### src/rtl/lsu_pkg.sv
// lsu_pkg: access sizes, FSM states and the alignment rule shared by the load/store unit
package lsu_pkg;
    typedef enum logic [1:0] {SZ_BYTE = 2'b00, SZ_HALF = 2'b01, SZ_WORD = 2'b10, SZ_ILL = 2'b11} size_e;
    typedef enum logic [1:0] {IDLE, MERGE, WRITE, RESP} lsu_state_e;
    function automatic logic is_misaligned(input logic [1:0] addr, input size_e size);
        return size == SZ_ILL || (size == SZ_HALF && addr[0]) || (size == SZ_WORD && addr != 2'b00);
    endfunction
endpackage

### src/rtl/load_store_unit_if.sv
// load_store_unit_if: request/response handshake and data-memory bus of the load/store unit
interface load_store_unit_if #(parameter int DATA_WIDTH = 32, parameter int ADDR_WIDTH = 32) ();
    logic                  req_valid;
    logic                  req_ready;
    logic                  req_we;
    lsu_pkg::size_e        req_size;
    logic                  req_unsigned;
    logic [ADDR_WIDTH-1:0] req_addr;
    logic [DATA_WIDTH-1:0] req_wdata;
    logic                  resp_valid;
    logic [DATA_WIDTH-1:0] resp_rdata;
    logic                  resp_misaligned;
    logic                  mem_w_en;
    logic [ADDR_WIDTH-1:0] mem_addr;
    logic [DATA_WIDTH-1:0] mem_wdata;
    logic [DATA_WIDTH-1:0] mem_rdata;
    modport slave (
        input  req_valid, req_we, req_size, req_unsigned, req_addr, req_wdata, mem_rdata,
        output req_ready, resp_valid, resp_rdata, resp_misaligned, mem_w_en, mem_addr, mem_wdata
    );
    modport master (
        output req_valid, req_we, req_size, req_unsigned, req_addr, req_wdata, mem_rdata,
        input  req_ready, resp_valid, resp_rdata, resp_misaligned, mem_w_en, mem_addr, mem_wdata
    );
endinterface

### src/rtl/lsu_align.sv
// lsu_align: little-endian lane extract/extend for loads and lane merge for sub-word stores
module lsu_align import lsu_pkg::*; #(parameter int DATA_WIDTH = 32) (
    input  logic [DATA_WIDTH-1:0] rdata,
    input  logic [1:0]            lane,
    input  size_e                 size,
    input  logic                  uns,
    input  logic [DATA_WIDTH-1:0] wdata,
    output logic [DATA_WIDTH-1:0] ext,
    output logic [DATA_WIDTH-1:0] merged
);
    logic [7:0]  b;
    logic [15:0] h;
    assign b = rdata[8*lane +: 8];
    assign h = lane[1] ? rdata[31:16] : rdata[15:0];
    assign ext = size == SZ_BYTE ? {{24{b[7] & ~uns}}, b} :
                 size == SZ_HALF ? {{16{h[15] & ~uns}}, h} : rdata;
    always_comb begin
        merged = rdata;
        if (size == SZ_BYTE) merged[8*lane +: 8] = wdata[7:0];
        else if (size == SZ_HALF) merged[16*lane[1] +: 16] = wdata[15:0];
        else merged = wdata;
    end
endmodule

### src/rtl/load_store_unit.sv
// load_store_unit: turns byte/half/word requests into word accesses, with read-modify-write for sub-word stores
module load_store_unit import lsu_pkg::*; #(parameter int DATA_WIDTH = 32, parameter int ADDR_WIDTH = 32) (
    input logic clk,
    input logic rst_n,
    load_store_unit_if.slave bus
);
    lsu_state_e            state;
    logic [ADDR_WIDTH-1:0] lat_addr;
    size_e                 lat_size, cur_size;
    logic                  lat_uns, idle, err;
    logic [DATA_WIDTH-1:0] lat_wdata, ld_data, st_data;
    logic [1:0]            cur_lane;
    assign idle = state == IDLE;
    assign err = is_misaligned(bus.req_addr[1:0], bus.req_size);
    assign bus.req_ready = idle;
    assign bus.mem_addr = {idle ? bus.req_addr[ADDR_WIDTH-1:2] : lat_addr[ADDR_WIDTH-1:2], 2'b00};
    // One aligner serves both the live request (IDLE loads) and the latched one (MERGE)
    assign cur_lane = idle ? bus.req_addr[1:0] : lat_addr[1:0];
    assign cur_size = idle ? bus.req_size : lat_size;
    lsu_align #(.DATA_WIDTH(DATA_WIDTH)) u_align (
        .rdata(bus.mem_rdata), .lane(cur_lane), .size(cur_size),
        .uns(idle ? bus.req_unsigned : lat_uns), .wdata(lat_wdata),
        .ext(ld_data), .merged(st_data)
    );
    always_ff @(posedge clk or negedge rst_n)
        if (!rst_n) begin
            state <= IDLE;
            bus.resp_valid <= 1'b0;
            bus.resp_misaligned <= 1'b0;
            bus.mem_w_en <= 1'b0;
            bus.resp_rdata <= '0;
            bus.mem_wdata <= '0;
            lat_addr <= '0;
            lat_size <= SZ_BYTE;
            lat_uns <= 1'b0;
            lat_wdata <= '0;
        end else begin
            bus.resp_valid <= 1'b0;
            bus.mem_w_en <= 1'b0;
            case (state)
                IDLE: if (bus.req_valid) begin
                    lat_addr <= bus.req_addr;
                    lat_size <= bus.req_size;
                    lat_uns <= bus.req_unsigned;
                    lat_wdata <= bus.req_wdata;
                    bus.resp_misaligned <= err;
                    if (err || !bus.req_we) begin
                        if (!err) bus.resp_rdata <= ld_data;
                        bus.resp_valid <= 1'b1;
                        state <= RESP;
                    end else if (bus.req_size == SZ_WORD) begin
                        bus.mem_wdata <= bus.req_wdata;
                        bus.mem_w_en <= 1'b1;
                        state <= WRITE;
                    end else state <= MERGE;
                end
                MERGE: begin
                    bus.mem_wdata <= st_data;
                    bus.mem_w_en <= 1'b1;
                    state <= WRITE;
                end
                WRITE: begin
                    bus.resp_valid <= 1'b1;
                    state <= RESP;
                end
                default: state <= IDLE;
            endcase
        end
endmodule

### src/flat_wrapper.sv
// flat-port wrapper written by rule: the top's interface ports become plain ports
module load_store_unit_flat import lsu_pkg::*;
#(parameter int DATA_WIDTH = 32, parameter int ADDR_WIDTH = 32)
  (clk, rst_n, bus_req_valid, bus_req_we, bus_req_size, bus_req_unsigned, bus_req_addr, bus_req_wdata, bus_mem_rdata, bus_req_ready, bus_resp_valid, bus_resp_rdata, bus_resp_misaligned, bus_mem_w_en, bus_mem_addr, bus_mem_wdata);
  load_store_unit_if #(.DATA_WIDTH(DATA_WIDTH), .ADDR_WIDTH(ADDR_WIDTH)) bus_i ();
  input logic clk;
  input logic rst_n;
  input wire logic [$bits(bus_i.req_valid)-1:0] bus_req_valid;
  input wire logic [$bits(bus_i.req_we)-1:0] bus_req_we;
  input wire logic [$bits(bus_i.req_size)-1:0] bus_req_size;
  input wire logic [$bits(bus_i.req_unsigned)-1:0] bus_req_unsigned;
  input wire logic [$bits(bus_i.req_addr)-1:0] bus_req_addr;
  input wire logic [$bits(bus_i.req_wdata)-1:0] bus_req_wdata;
  input wire logic [$bits(bus_i.mem_rdata)-1:0] bus_mem_rdata;
  output wire logic [$bits(bus_i.req_ready)-1:0] bus_req_ready;
  output wire logic [$bits(bus_i.resp_valid)-1:0] bus_resp_valid;
  output wire logic [$bits(bus_i.resp_rdata)-1:0] bus_resp_rdata;
  output wire logic [$bits(bus_i.resp_misaligned)-1:0] bus_resp_misaligned;
  output wire logic [$bits(bus_i.mem_w_en)-1:0] bus_mem_w_en;
  output wire logic [$bits(bus_i.mem_addr)-1:0] bus_mem_addr;
  output wire logic [$bits(bus_i.mem_wdata)-1:0] bus_mem_wdata;
  assign bus_i.req_valid = bus_req_valid;
  assign bus_i.req_we = bus_req_we;
  assign bus_i.req_size = bus_req_size;
  assign bus_i.req_unsigned = bus_req_unsigned;
  assign bus_i.req_addr = bus_req_addr;
  assign bus_i.req_wdata = bus_req_wdata;
  assign bus_i.mem_rdata = bus_mem_rdata;
  assign bus_req_ready = bus_i.req_ready;
  assign bus_resp_valid = bus_i.resp_valid;
  assign bus_resp_rdata = bus_i.resp_rdata;
  assign bus_resp_misaligned = bus_i.resp_misaligned;
  assign bus_mem_w_en = bus_i.mem_w_en;
  assign bus_mem_addr = bus_i.mem_addr;
  assign bus_mem_wdata = bus_i.mem_wdata;
  load_store_unit #(.DATA_WIDTH(DATA_WIDTH), .ADDR_WIDTH(ADDR_WIDTH)) u_core (.clk(clk), .rst_n(rst_n), .bus(bus_i));
endmodule
### config.mk
export PLATFORM = ihp-sg13g2
export DESIGN_NAME = load_store_unit_flat
export DESIGN_NICKNAME = d
export VERILOG_FILES = /design/src/rtl/lsu_pkg.sv /design/src/rtl/load_store_unit_if.sv /design/src/rtl/lsu_align.sv /design/src/rtl/load_store_unit.sv /design/src/flat_wrapper.sv
export SDC_FILE = /design/constraint.sdc
export NUM_CORES = 1
export LEC_CHECK = 0
export BUFFER_PORTS_ARGS = -buffer_cell sg13g2_buf_2
export CAP_MARGIN = 10
export CORE_UTILIZATION = 40
export CTS_BUF_LIST = sg13g2_buf_16
export DETAILED_ROUTE_END_ITERATION = 6
export PLACE_DENSITY = 0.68
export SYNTH_ARGS = -nofsm -noshare
export SYNTH_HDL_FRONTEND = slang
export SYNTH_HIERARCHICAL = 1
export SYNTH_SLANG_ARGS = --single-unit
### constraint.sdc
create_clock -name clk -period 5.9 [get_ports clk]
set_clock_uncertainty 0.2 [all_clocks]
set_input_delay 0.295 -clock clk [delete_from_list [all_inputs] [get_ports clk]]
set_output_delay 0.295 -clock clk [all_outputs]
set_load 0.005 [all_outputs]
==> results.cfg, run 1 <==
[global_routing]
antenna_found_initial = 0
overflow = 0
grt_max_degree = 17
grt_pass1_wl_mm = 52.39
grt_usage_pct = 9.597
first_global_vias = 7023

[critical_path]
crit_chain = nor2_2 > mux2_1 > buf_1 > nand3b_1 > buf_1 > mux2_1 > nor2_1 > nor2_1 > mux2_1
cp_slowest_cell = nand3b_1
max_stage_delay_ns = 0.43
cpMostUsedCell = mux2_1
cp_max_fo = 8
crit_type = flip-flop to flip-flop
crit_path_end_kind = flip-flop
cp.required_ns = 5.87
crit_arrival_ns = 2.24
startpoint_type = flip-flop

[logic_synthesis]
synth_top_area_share_pct = 47.98
synthDistinctLibCells = 28
synth-seq-cells = 136
post-synth-top-area-cell = dfrbpq_1
yosysMostFrequentCell = mux2_1
muxShareOfSynthArea_pct = 27.14
synth_simple_gate_area_share_pct = 14.69
syn_inst = 729
ys_seq_area_share_pct = 47.98
syn_area_sq_um = 13890
ys.flop_type = dfrbpq_1
synth.avg_cell_area_sq_um = 19.05
ys_top_cells_by_area = dfrbpq_1 (48%), mux2_1 (25%), nor2_1 (4.5%)
synth_common_cells = mux2_1 (193), dfrbpq_1 (136), nor2_1 (86)
yosysWarnings = 5
synth_comb_area_leader = multiplexers
synth_compound_area_share_pct = 6.030
synth_xor_area_share_pct = 0

[clocking]
clock-sinks = 136
clk_path_buf_depth = 3
numCtsBuffers = 49
cts_max_level = 5
path_clk_slew_ns = 0.02
postCtsSetupRepairBufs = 0
clk_latency_ns = 0.29
cts_tree = done
post_cts_resized = 0
ctsRootBufferMaster = buf_16

[route]
dr_wl_metal3_mm = 16.25
drt-initial-drc-count = 382
vias_per_cell = 6.155
metal4_length_mm = 1.125
wl_per_cell_um = 33.04
drc = 0
wl_mm = 35.38
vias = 6592
detail_route.first_pass.iterations = 5
drt.antenna.violating_nets = 0
drt-metal2-wl_mm = 17.99

[die]
fp.coreArea_sq_um = 33700
tapCellCount = 0
rows = 48
num_io_pins = 203
initial_core_util_pct = 41.20
dieArea_sq_um = 48990
floorplan.die.height_um = 221.3
chipWidth_um = 221.3

[timing]
setup_tns_ns = 0
relSlewSlack_pct = 81.47
hold_viol_final = 0
setup_viol_count_final = 0
rsz0062_at_grt = false
tightest_slew_ns = 0.4646
min_period_ns = 2.274
max_clock_freq_mhz = 439.8
slew_viol_final = 0
finalWorstSetupSlack_ns = 3.626
drv_fanout = 1
finalCritPeriodShare_pct = 38.54

[run_status]
status = finished, violations left
violations = fanout limit

[cells_and_area]
diodes = 0
finalNetCount = 1168
drive_gt1_share_pct = 24.74
areaGrowthSynthToFinish_pct = 36.79

[pwr]
p_per_area_nw_per_um2 = 288.8
leakagePower_nw = 1097
ir_drop_mv = 5.140

[placement]
place_congestion = 0.5641
dp_slack_ns = 3.667
dpl.hpwl_mm = 27.05
port-buffer-count = 200

[job]
cap_violations = 0

[min_path]
min_path_type = primary input to flip-flop
flip-flops by register name, summed over array words and instances, names as in the netlist, 2 cells and up:
signal,cells
u_core/bus.mem_wdata,32
u_core/state,2
u_core/lat_size,2
u_core/lat_addr,32
u_core/bus.resp_rdata,32
u_core/lat_wdata,32
cell type report:
| type | instances | area, sq um |
|---|---|---|
| clock inverters | 8 | 43.55 |
| fillers | 1744 | 14710 |
| flip-flops and latches | 136 | 6662 |
| tie cells | 2 | 14.52 |
| inverters | 4 | 21.77 |
| multi-input cells | 533 | 6646 |
| repair buffers | 339 | 3386 |
| clock buffers | 49 | 2223 |
per-stage QoR:
stage	instances	util [%]	hold WS, ns	power [W]	instance area, sq um
after detailed placement	952	46.64	0.1088	0.003834	15720
after global routing	1071	56.36	0.0008629	0.005747	19000
after floorplan	730	-	0.09885	0.003262	13890
after global placement	952	46.64	0.1081	0.003817	15720
after CTS	1071	56.36	0.003319	0.005491	19000
final	1071	56.36	0.03025	0.005485	19000
timing repair:
| action | in CTS | in global routing |
|---|---|---|
| hold buffers | 62 | 0 |
| endpoints found under the setup margin | 0 | 0 |
| hold endpoints to repair | 87 | 0 |
placed cells by master (no fill, tap or decap), drive strengths merged, types with 5 or more instances in the layout:
cell type    synthesis  routed
a21oi               16      16
a22oi               25      25
and2                10      10
buf                 55     326
dfrbpq             136     136
dlygate4sd3          0      62
inv                  4      12
mux2               193     193
mux4                 7       7
nand2               68      68
nand2b              35      35
nor2                88      88
nor2b                5       5
nor3                35      35
o21ai               42      42
final timing paths:
kind                                     startpoint                         to  slack [ns]  cells after the start
min                               bus_req_wdata[20]   u_core/bus.mem_wdata[20]        0.03                      3
max                                 u_core/state[1]  u_core/bus.resp_rdata[11]        3.63                      9
min reg2reg                u_core/bus.resp_rdata[7]   u_core/bus.resp_rdata[7]        0.11                      1
max reg2reg                         u_core/state[1]  u_core/bus.resp_rdata[11]        3.63                      9
min in group asynchronous                     rst_n        u_core/lat_addr[17]        0.36                      2
max in group asynchronous                     rst_n    u_core/bus.mem_wdata[3]        4.00                      7
critical path: cells and delay by family (launching register included):
family                 cells  cell delay, ns
and+or+nand+nor            4            0.68
muxes                      3            0.56
buffers and inverters      2            0.50
DFF                        1            0.23
layer usage:
| metal | part of all wire (%) | global-route usage (%) |
|---|---|---|
| Metal2 | 51 | 23.24 |
| Metal3 | 46 | 15.77 |
| Metal4 | 3.2 | 0.09877 |
| Metal5 | 0.034 | 0 |
power breakdown:
group / total [W] / internal (W) / switching (W)
sequential: 0.00206 / 0.00186 / 0.000201
clock: 0.00162 / 0.00120 / 0.000411
combinational: 0.00181 / 0.000983 / 0.000827
logic make-up (layout without fill, tap and decap cells):
logic type / Yosys count / in the layout
muxes: 200 / 200
DFF: 136 / 136
and+or+nand+nor: 247 / 247
AOI/OAI and AO/OA: 86 / 86
buffers and inverters: 59 / 400
other: 1 / 2
(Power assumes the default switching activity.)
==> inputs of run 2 (changes only) <==
- clock period: 5.9 -> 2.3 ns (I/O delays scaled with it)
==> run 2 against run 1 <==
Register-to-register slack got worse by 3.5 ns. Highest routed layer is now Metal4. Largest power group unchanged. Worst hold slack got worse by 0.0013 ns. Worst setup slack lost 3.5 ns. Critical endpoint is now u_core/bus.mem_wdata[12]. The run still ends with fanout limit unresolved. Critical path type unchanged. Clock-buffer cell count stayed put.
==> results.cfg, run 2 (synthesized netlist as in run 1, its figures left out) <==
[critical_path]
path_buf_inv = 1
path_delay_family = simple AND/OR/NAND/NOR gates
crit_chain = nor2_2 > mux2_1 > or2_1 > nor3_2 > a22oi_1 > nand2_1 > o21ai_1 > nor3_1 > dlygate4sd3_1
crit_path_end_kind = flip-flop
cp.required_ns = 2.27
cp_slowest_cell = dlygate4sd3_1
max_stage_delay_ns = 0.39
crit_type = flip-flop to flip-flop
setup.worst_path.start = u_core/state[0]
reg2reg_from = u_core/state[0]
crit_arrival_ns = 2.15
cp_max_fo = 7
startpoint_type = flip-flop

[run_status]
status = finished, violations left
violations = fanout limit

[placement]
place_congestion = 0.5616
dpl.hpwl_mm = 27.27
port-buffer-count = 200
place_area_sq_um = 15820
placed_cells = 964

[min_path]
hp-start = bus_mem_rdata[7]
min_path_type = primary input to flip-flop

[die]
dieArea_sq_um = 48990
num_io_pins = 203
initial_core_util_pct = 41.20
fp.coreArea_sq_um = 33700
rows = 48
tapCellCount = 0
floorplan.die.height_um = 221.3
chipWidth_um = 221.3

[route]
vias_per_cell = 6.143
drt.antenna.violating_nets = 0
vias = 6978
detail_route.first_pass.iterations = 4
wl_mm = 37.03
wl_per_cell_um = 32.59
drc = 0
drt-initial-drc-count = 358

[clocking]
ctsRootBufferMaster = buf_16
path_clk_slew_ns = 0.02
numCtsBuffers = 49
clk_latency_ns = 0.30
cts_tree = done
cts_max_level = 5
clk_path_buf_depth = 3
clock-sinks = 136

[timing]
min_period_ns = 2.175
max_clock_freq_mhz = 459.7
finalCritPeriodShare_pct = 94.59
drv_fanout = 1
relSlewSlack_pct = 80.30
slew_viol_final = 0
tightest_slew_ns = 0.4938
hold_viol_final = 0
setup_viol_count_final = 0
setup_tns_ns = 0

[pwr]
switchingPower_w = 0.003785
pwr-share-seq_pct = 36.7
p_sw_share_pct = 26.38
p_per_area_nw_per_um2 = 720.9
pwr-share-clk_pct = 28.8
ir_drop_mv = 19.77
leakagePower_nw = 1062
p_comb_share_pct = 34.5
internal_power_w = 0.01056

[global_routing]
grt_max_degree = 17
grt_usage_pct = 9.933
antenna_found_initial = 0
overflow = 0
grt_pass1_wl_mm = 54.24
first_global_vias = 7272

[cells_and_area]
finalNetCount = 1233
final_cells = 1136
layout_commonest_cell = buf_2
diodes = 0
layout_common_cells = buf_2 (210), mux2_1 (193), dfrbpq_1 (136), dlygate4sd3_1 (105), buf_1 (88)
drive_gt1_share_pct = 24.56
areaGrowthSynthToFinish_pct = 43.34
design_area_sq_um = 19910
fill_cells = 1659

[job]
cap_violations = 0
[run 2: cell count changes in the layout (fill, tap and decap cells not counted)]
cell	before	now
dlygate4sd3_1	62	105
buf_2	200	210
buf_1	77	88
a21o_2	0	1
a21o_1	2	1
a21oi_1	16	15
nand2b_2	0	1
nand2b_1	35	34
a21oi_2	0	1
buf_8	0	1
[run 2: timing repair]
action,in CTS,in global routing
endpoints found under the setup margin,0,5
hold buffers,96,9
gates resized for setup,0,4
setup buffers,0,10
endpoints found under the hold margin,123,10
[run 2: tightest hold or removal path: cells and delay by family]
kind / cells / cell delay (ns)
compound gates: 1 / 0.10
mux: 1 / 0.12
buf+inv: 1 / 0.09
simple gates: 1 / 0.04
[run 2: power by group through the flow]
stage	clock network, W	registers, W	logic (W)
after global placement	0	0.00528	0.00458
after global routing	0.00430	0.00537	0.00534
after floorplan	0	0.00510	0.00326
final	0.00414	0.00527	0.00495
after CTS	0.00417	0.00527	0.00482
after detailed placement	0	0.00527	0.00463
[run 2: path summary, 6_finish.rpt]
path | to | slack [ns] | cells past startpoint
setup / recovery | u_core/bus.mem_wdata[12] | 0.12 | 9
hold / removal | u_core/bus.mem_wdata[7] | 0.03 | 4
setup reg to reg | u_core/bus.mem_wdata[12] | 0.12 | 9
hold reg to reg | u_core/bus.resp_rdata[4] | 0.11 | 1
max in group asynchronous | u_core/bus.resp_rdata[29] | 0.97 | 5
min in group asynchronous | u_core/lat_addr[22] | 0.25 | 2
[run 2: metrics by stage]
stage / worst slack [ns] / hold slack (ns) / power, W / util [%]
after global routing: -0.006904 / 0.005128 / 0.01502 / 59.06
after global placement: 0.3191 / 0.1085 / 0.009861 / 46.94
final: 0.1245 / 0.02894 / 0.01435 / 59.06
after CTS: 0.02983 / 0.001206 / 0.01426 / 58.32
after floorplan: 0.3828 / 0.01201 / 0.008368 / -
after detailed placement: 0.3036 / 0.1085 / 0.009896 / 46.94
[run 2: layout make-up]
| class | instances | area [sq um] | area share [%] |
|---|---|---|---|
| sequential | 136 | 6662 | 33.47 |
| clock buffer | 49 | 2223 | 11.17 |
| timing repair buffer | 404 | 4282 | 21.51 |
| inverter | 4 | 21.77 | 0.1094 |
| tie | 2 | 14.52 | 0.07292 |
| clock inverter | 8 | 43.55 | 0.2188 |
| multi-input combinational | 533 | 6659 | 33.45 |
[run 2: per-layer routing]
metal / routed length (um) / vias up / GRT usage (%)
Metal1: - / 3481 / -
Metal5: 0 / - / 0
Metal3: 16880 / 195 / 16.24
Metal4: 1160 / 0 / 0.08081
Metal2: 18990 / 3302 / 24.17
==> inputs of run 3 (changes only) <==
- REMOVE_ABC_BUFFERS: not set -> 1
- SKIP_LAST_GASP: not set -> 1
- clock period: 2.3 -> 2.65 ns (I/O delays scaled with it)
==> run 3 against run 2 <==
The run still ends with fanout limit unresolved. Maximum frequency decreased by 13%. Worst hold slack improved by 0.023 ns. Worst setup slack better by 0.032 ns. Design area is 0.79% lower. Clock power is 13% lower. Register-to-register slack improved by 0.03 ns. Sequential share of layout area rose by 0.27 points. Power fell by 13%. Via count down 2.2%. Critical path type unchanged. Largest cell class unchanged.
==> results.cfg, run 3 (synthesized netlist as in run 1, its figures left out) <==
[run_status]
status = finished, violations left
violations = fanout limit

[route]
vias = 6825
drt.antenna.violating_nets = 0
drc = 0
detail_route.first_pass.iterations = 4
metal4_length_mm = 1.079
wl_mm = 35.94
drt-initial-drc-count = 355
drt-metal2-wl_mm = 18.18
vias_per_cell = 6.094
dr_wl_metal3_mm = 16.68
top_layer = Metal4
wl_per_cell_um = 32.09

[min_path]
min_path_type = primary input to flip-flop

[cells_and_area]
drive_gt1_share_pct = 24.11
diodes = 0
layout_common_cells = buf_2 (204), mux2_1 (193), dfrbpq_1 (136), dlygate4sd3_1 (103), nor2_1 (86)
areaGrowthSynthToFinish_pct = 42.20
finalNetCount = 1217
ff_latch_area_sq_um = 6662
multi_input_area_sq_um = 6646
final_core_util_pct = 58.59
layout_commonest_cell = buf_2
design_area_sq_um = 19750
fill_cells = 1678

[critical_path]
cp_max_fo = 8
crit_arrival_ns = 2.46
path_delay_family = simple AND/OR/NAND/NOR gates
path_depth = 9
setup.worst_path.start = u_core/state[0]
reg2reg_from = u_core/state[0]
cp_slowest_cell = nand2b_1
max_stage_delay_ns = 0.46
r2r_setup_slack_ns = 0.16
crit_path_end_kind = flip-flop
startpoint_type = flip-flop
r2r_cells = 9
crit_chain = nor2_2 > mux2_1 > inv_1 > o21ai_1 > nand2b_1 > mux2_1 > o21ai_1 > nor3_1 > dlygate4sd3_1
r2r_end = u_core/bus.mem_wdata[7]
path_buf_inv = 2
setup.worst_path.end = u_core/bus.mem_wdata[7]
cp.required_ns = 2.62
crit_type = flip-flop to flip-flop

[die]
initial_core_util_pct = 41.20
fp.coreArea_sq_um = 33700
chipWidth_um = 221.3
floorplan.die.height_um = 221.3
rows = 48
num_io_pins = 203
dieArea_sq_um = 48990
tapCellCount = 0

[clocking]
clk_path_buf_depth = 3
clk_latency_ns = 0.29
path_clk_slew_ns = 0.02
cts_tree = done
ctsRootBufferMaster = buf_16
clock-sinks = 136
cts_max_level = 5
numCtsBuffers = 49

[global_routing]
antenna_found_initial = 0
grt_max_degree = 17
grt_pass1_wl_mm = 53.47
overflow = 0
grt_usage_pct = 9.715
first_global_vias = 7190

[timing]
drv_fanout = 1
rsz0062_at_grt = false
tightest_slew_ns = 0.5663
hold_viol_final = 0
relSlewSlack_pct = 77.42
finalCritPeriodShare_pct = 94.08
setup_viol_count_final = 0
slew_viol_final = 0
min_period_ns = 2.493
max_clock_freq_mhz = 401.1

[pwr]
p_per_area_nw_per_um2 = 634.7
ir_drop_mv = 13.76
leakagePower_nw = 1071

[placement]
dpl.hpwl_mm = 26.53
place_congestion = 0.5839
place_area_sq_um = 15800
port-buffer-count = 200

[job]
cap_violations = 0
## run 3: cell types whose count changed in the layout (fill, tap and decap cells not counted)
| cell | previous run | this run |
|---|---|---|
| nand2b_1 | 34 | 35 |
| a21oi_2 | 1 | 0 |
| a21o_1 | 1 | 2 |
| buf_1 | 88 | 80 |
| a21oi_1 | 15 | 16 |
| buf_2 | 210 | 204 |
| dlygate4sd3_1 | 105 | 103 |
| nand2b_2 | 1 | 0 |
| a21o_2 | 1 | 0 |
## run 3: how the worst min path moves through the flow
stage	startpoint	endpoint	slack [ns]	cells past startpoint
4_1_cts	bus_mem_rdata[9]	u_core/bus.resp_rdata[9]	0.02	5
3_3_place_gp	u_core/bus.resp_rdata[29]	u_core/bus.resp_rdata[29]	0.11	1
6_report	bus_mem_rdata[11]	u_core/bus.resp_rdata[11]	0.05	5
3_5_place_dp	u_core/bus.resp_rdata[25]	u_core/bus.resp_rdata[25]	0.11	1
5_1_grt	bus_mem_rdata[11]	u_core/bus.resp_rdata[11]	0.04	5
2_1_floorplan	rst_n	u_core/bus.mem_w_en	0.03	0
## run 3: final cells by class
| class | count | share of cell area, % |
|---|---|---|
| Multi-Input combinational cell | 533 | 33.65 |
| Clock inverter | 8 | 0.2205 |
| Inverter | 4 | 0.1103 |
| Sequential cell | 136 | 33.74 |
| Clock buffer | 49 | 11.26 |
| Tie cell | 2 | 0.07350 |
| Timing Repair Buffer | 388 | 20.95 |
## run 3: metrics by stage
stage	setup slack [ns]	TNS (ns)	total power (W)	std cells	hold WS [ns]
after CTS	0.2269	0	0.01253	1120	0.01700
final	0.1568	0	0.01253	1120	0.05236
after global routing	0.006930	0	0.01312	1120	0.04344
after global placement	0.5092	0	0.008608	960	0.1077
after floorplan	-2.394	-152.93	0.007193	675	0.02951
after detailed placement	0.4875	0	0.008646	960	0.1085
## run 3: worst reg2reg max path, stage by stage (launching register included)
cell and delay (ns):
dfrbpq_1 0.22, nor2_2 0.18, mux2_1 0.24, inv_1 0.12, o21ai_1 0.12, nand2b_1 0.46, mux2_1 0.24, o21ai_1 0.08
nor3_1 0.12, dlygate4sd3_1 0.39
## run 3: metal layers
layer   GRT usage, %  up-vias
Metal1             -     3444
Metal2         23.32     3203
Metal3         16.11      178
Metal4        0.1167        0
Metal5             0        -
## run 3: where the power goes
part | internal (W) | total (W) | switching, W
sequential | 0.00413 | 0.00455 | 0.000420
combinational | 0.00239 | 0.00438 | 0.00199
clock | 0.00268 | 0.00360 | 0.000915
## run 3: what timing repair did
item | in CTS | in global routing
setup endpoints to repair | 0 | 0
setup buffers | 0 | 0
hold buffers | 103 | 0
gates resized for setup | 0 | 0
endpoints found under the hold margin | 121 | 0
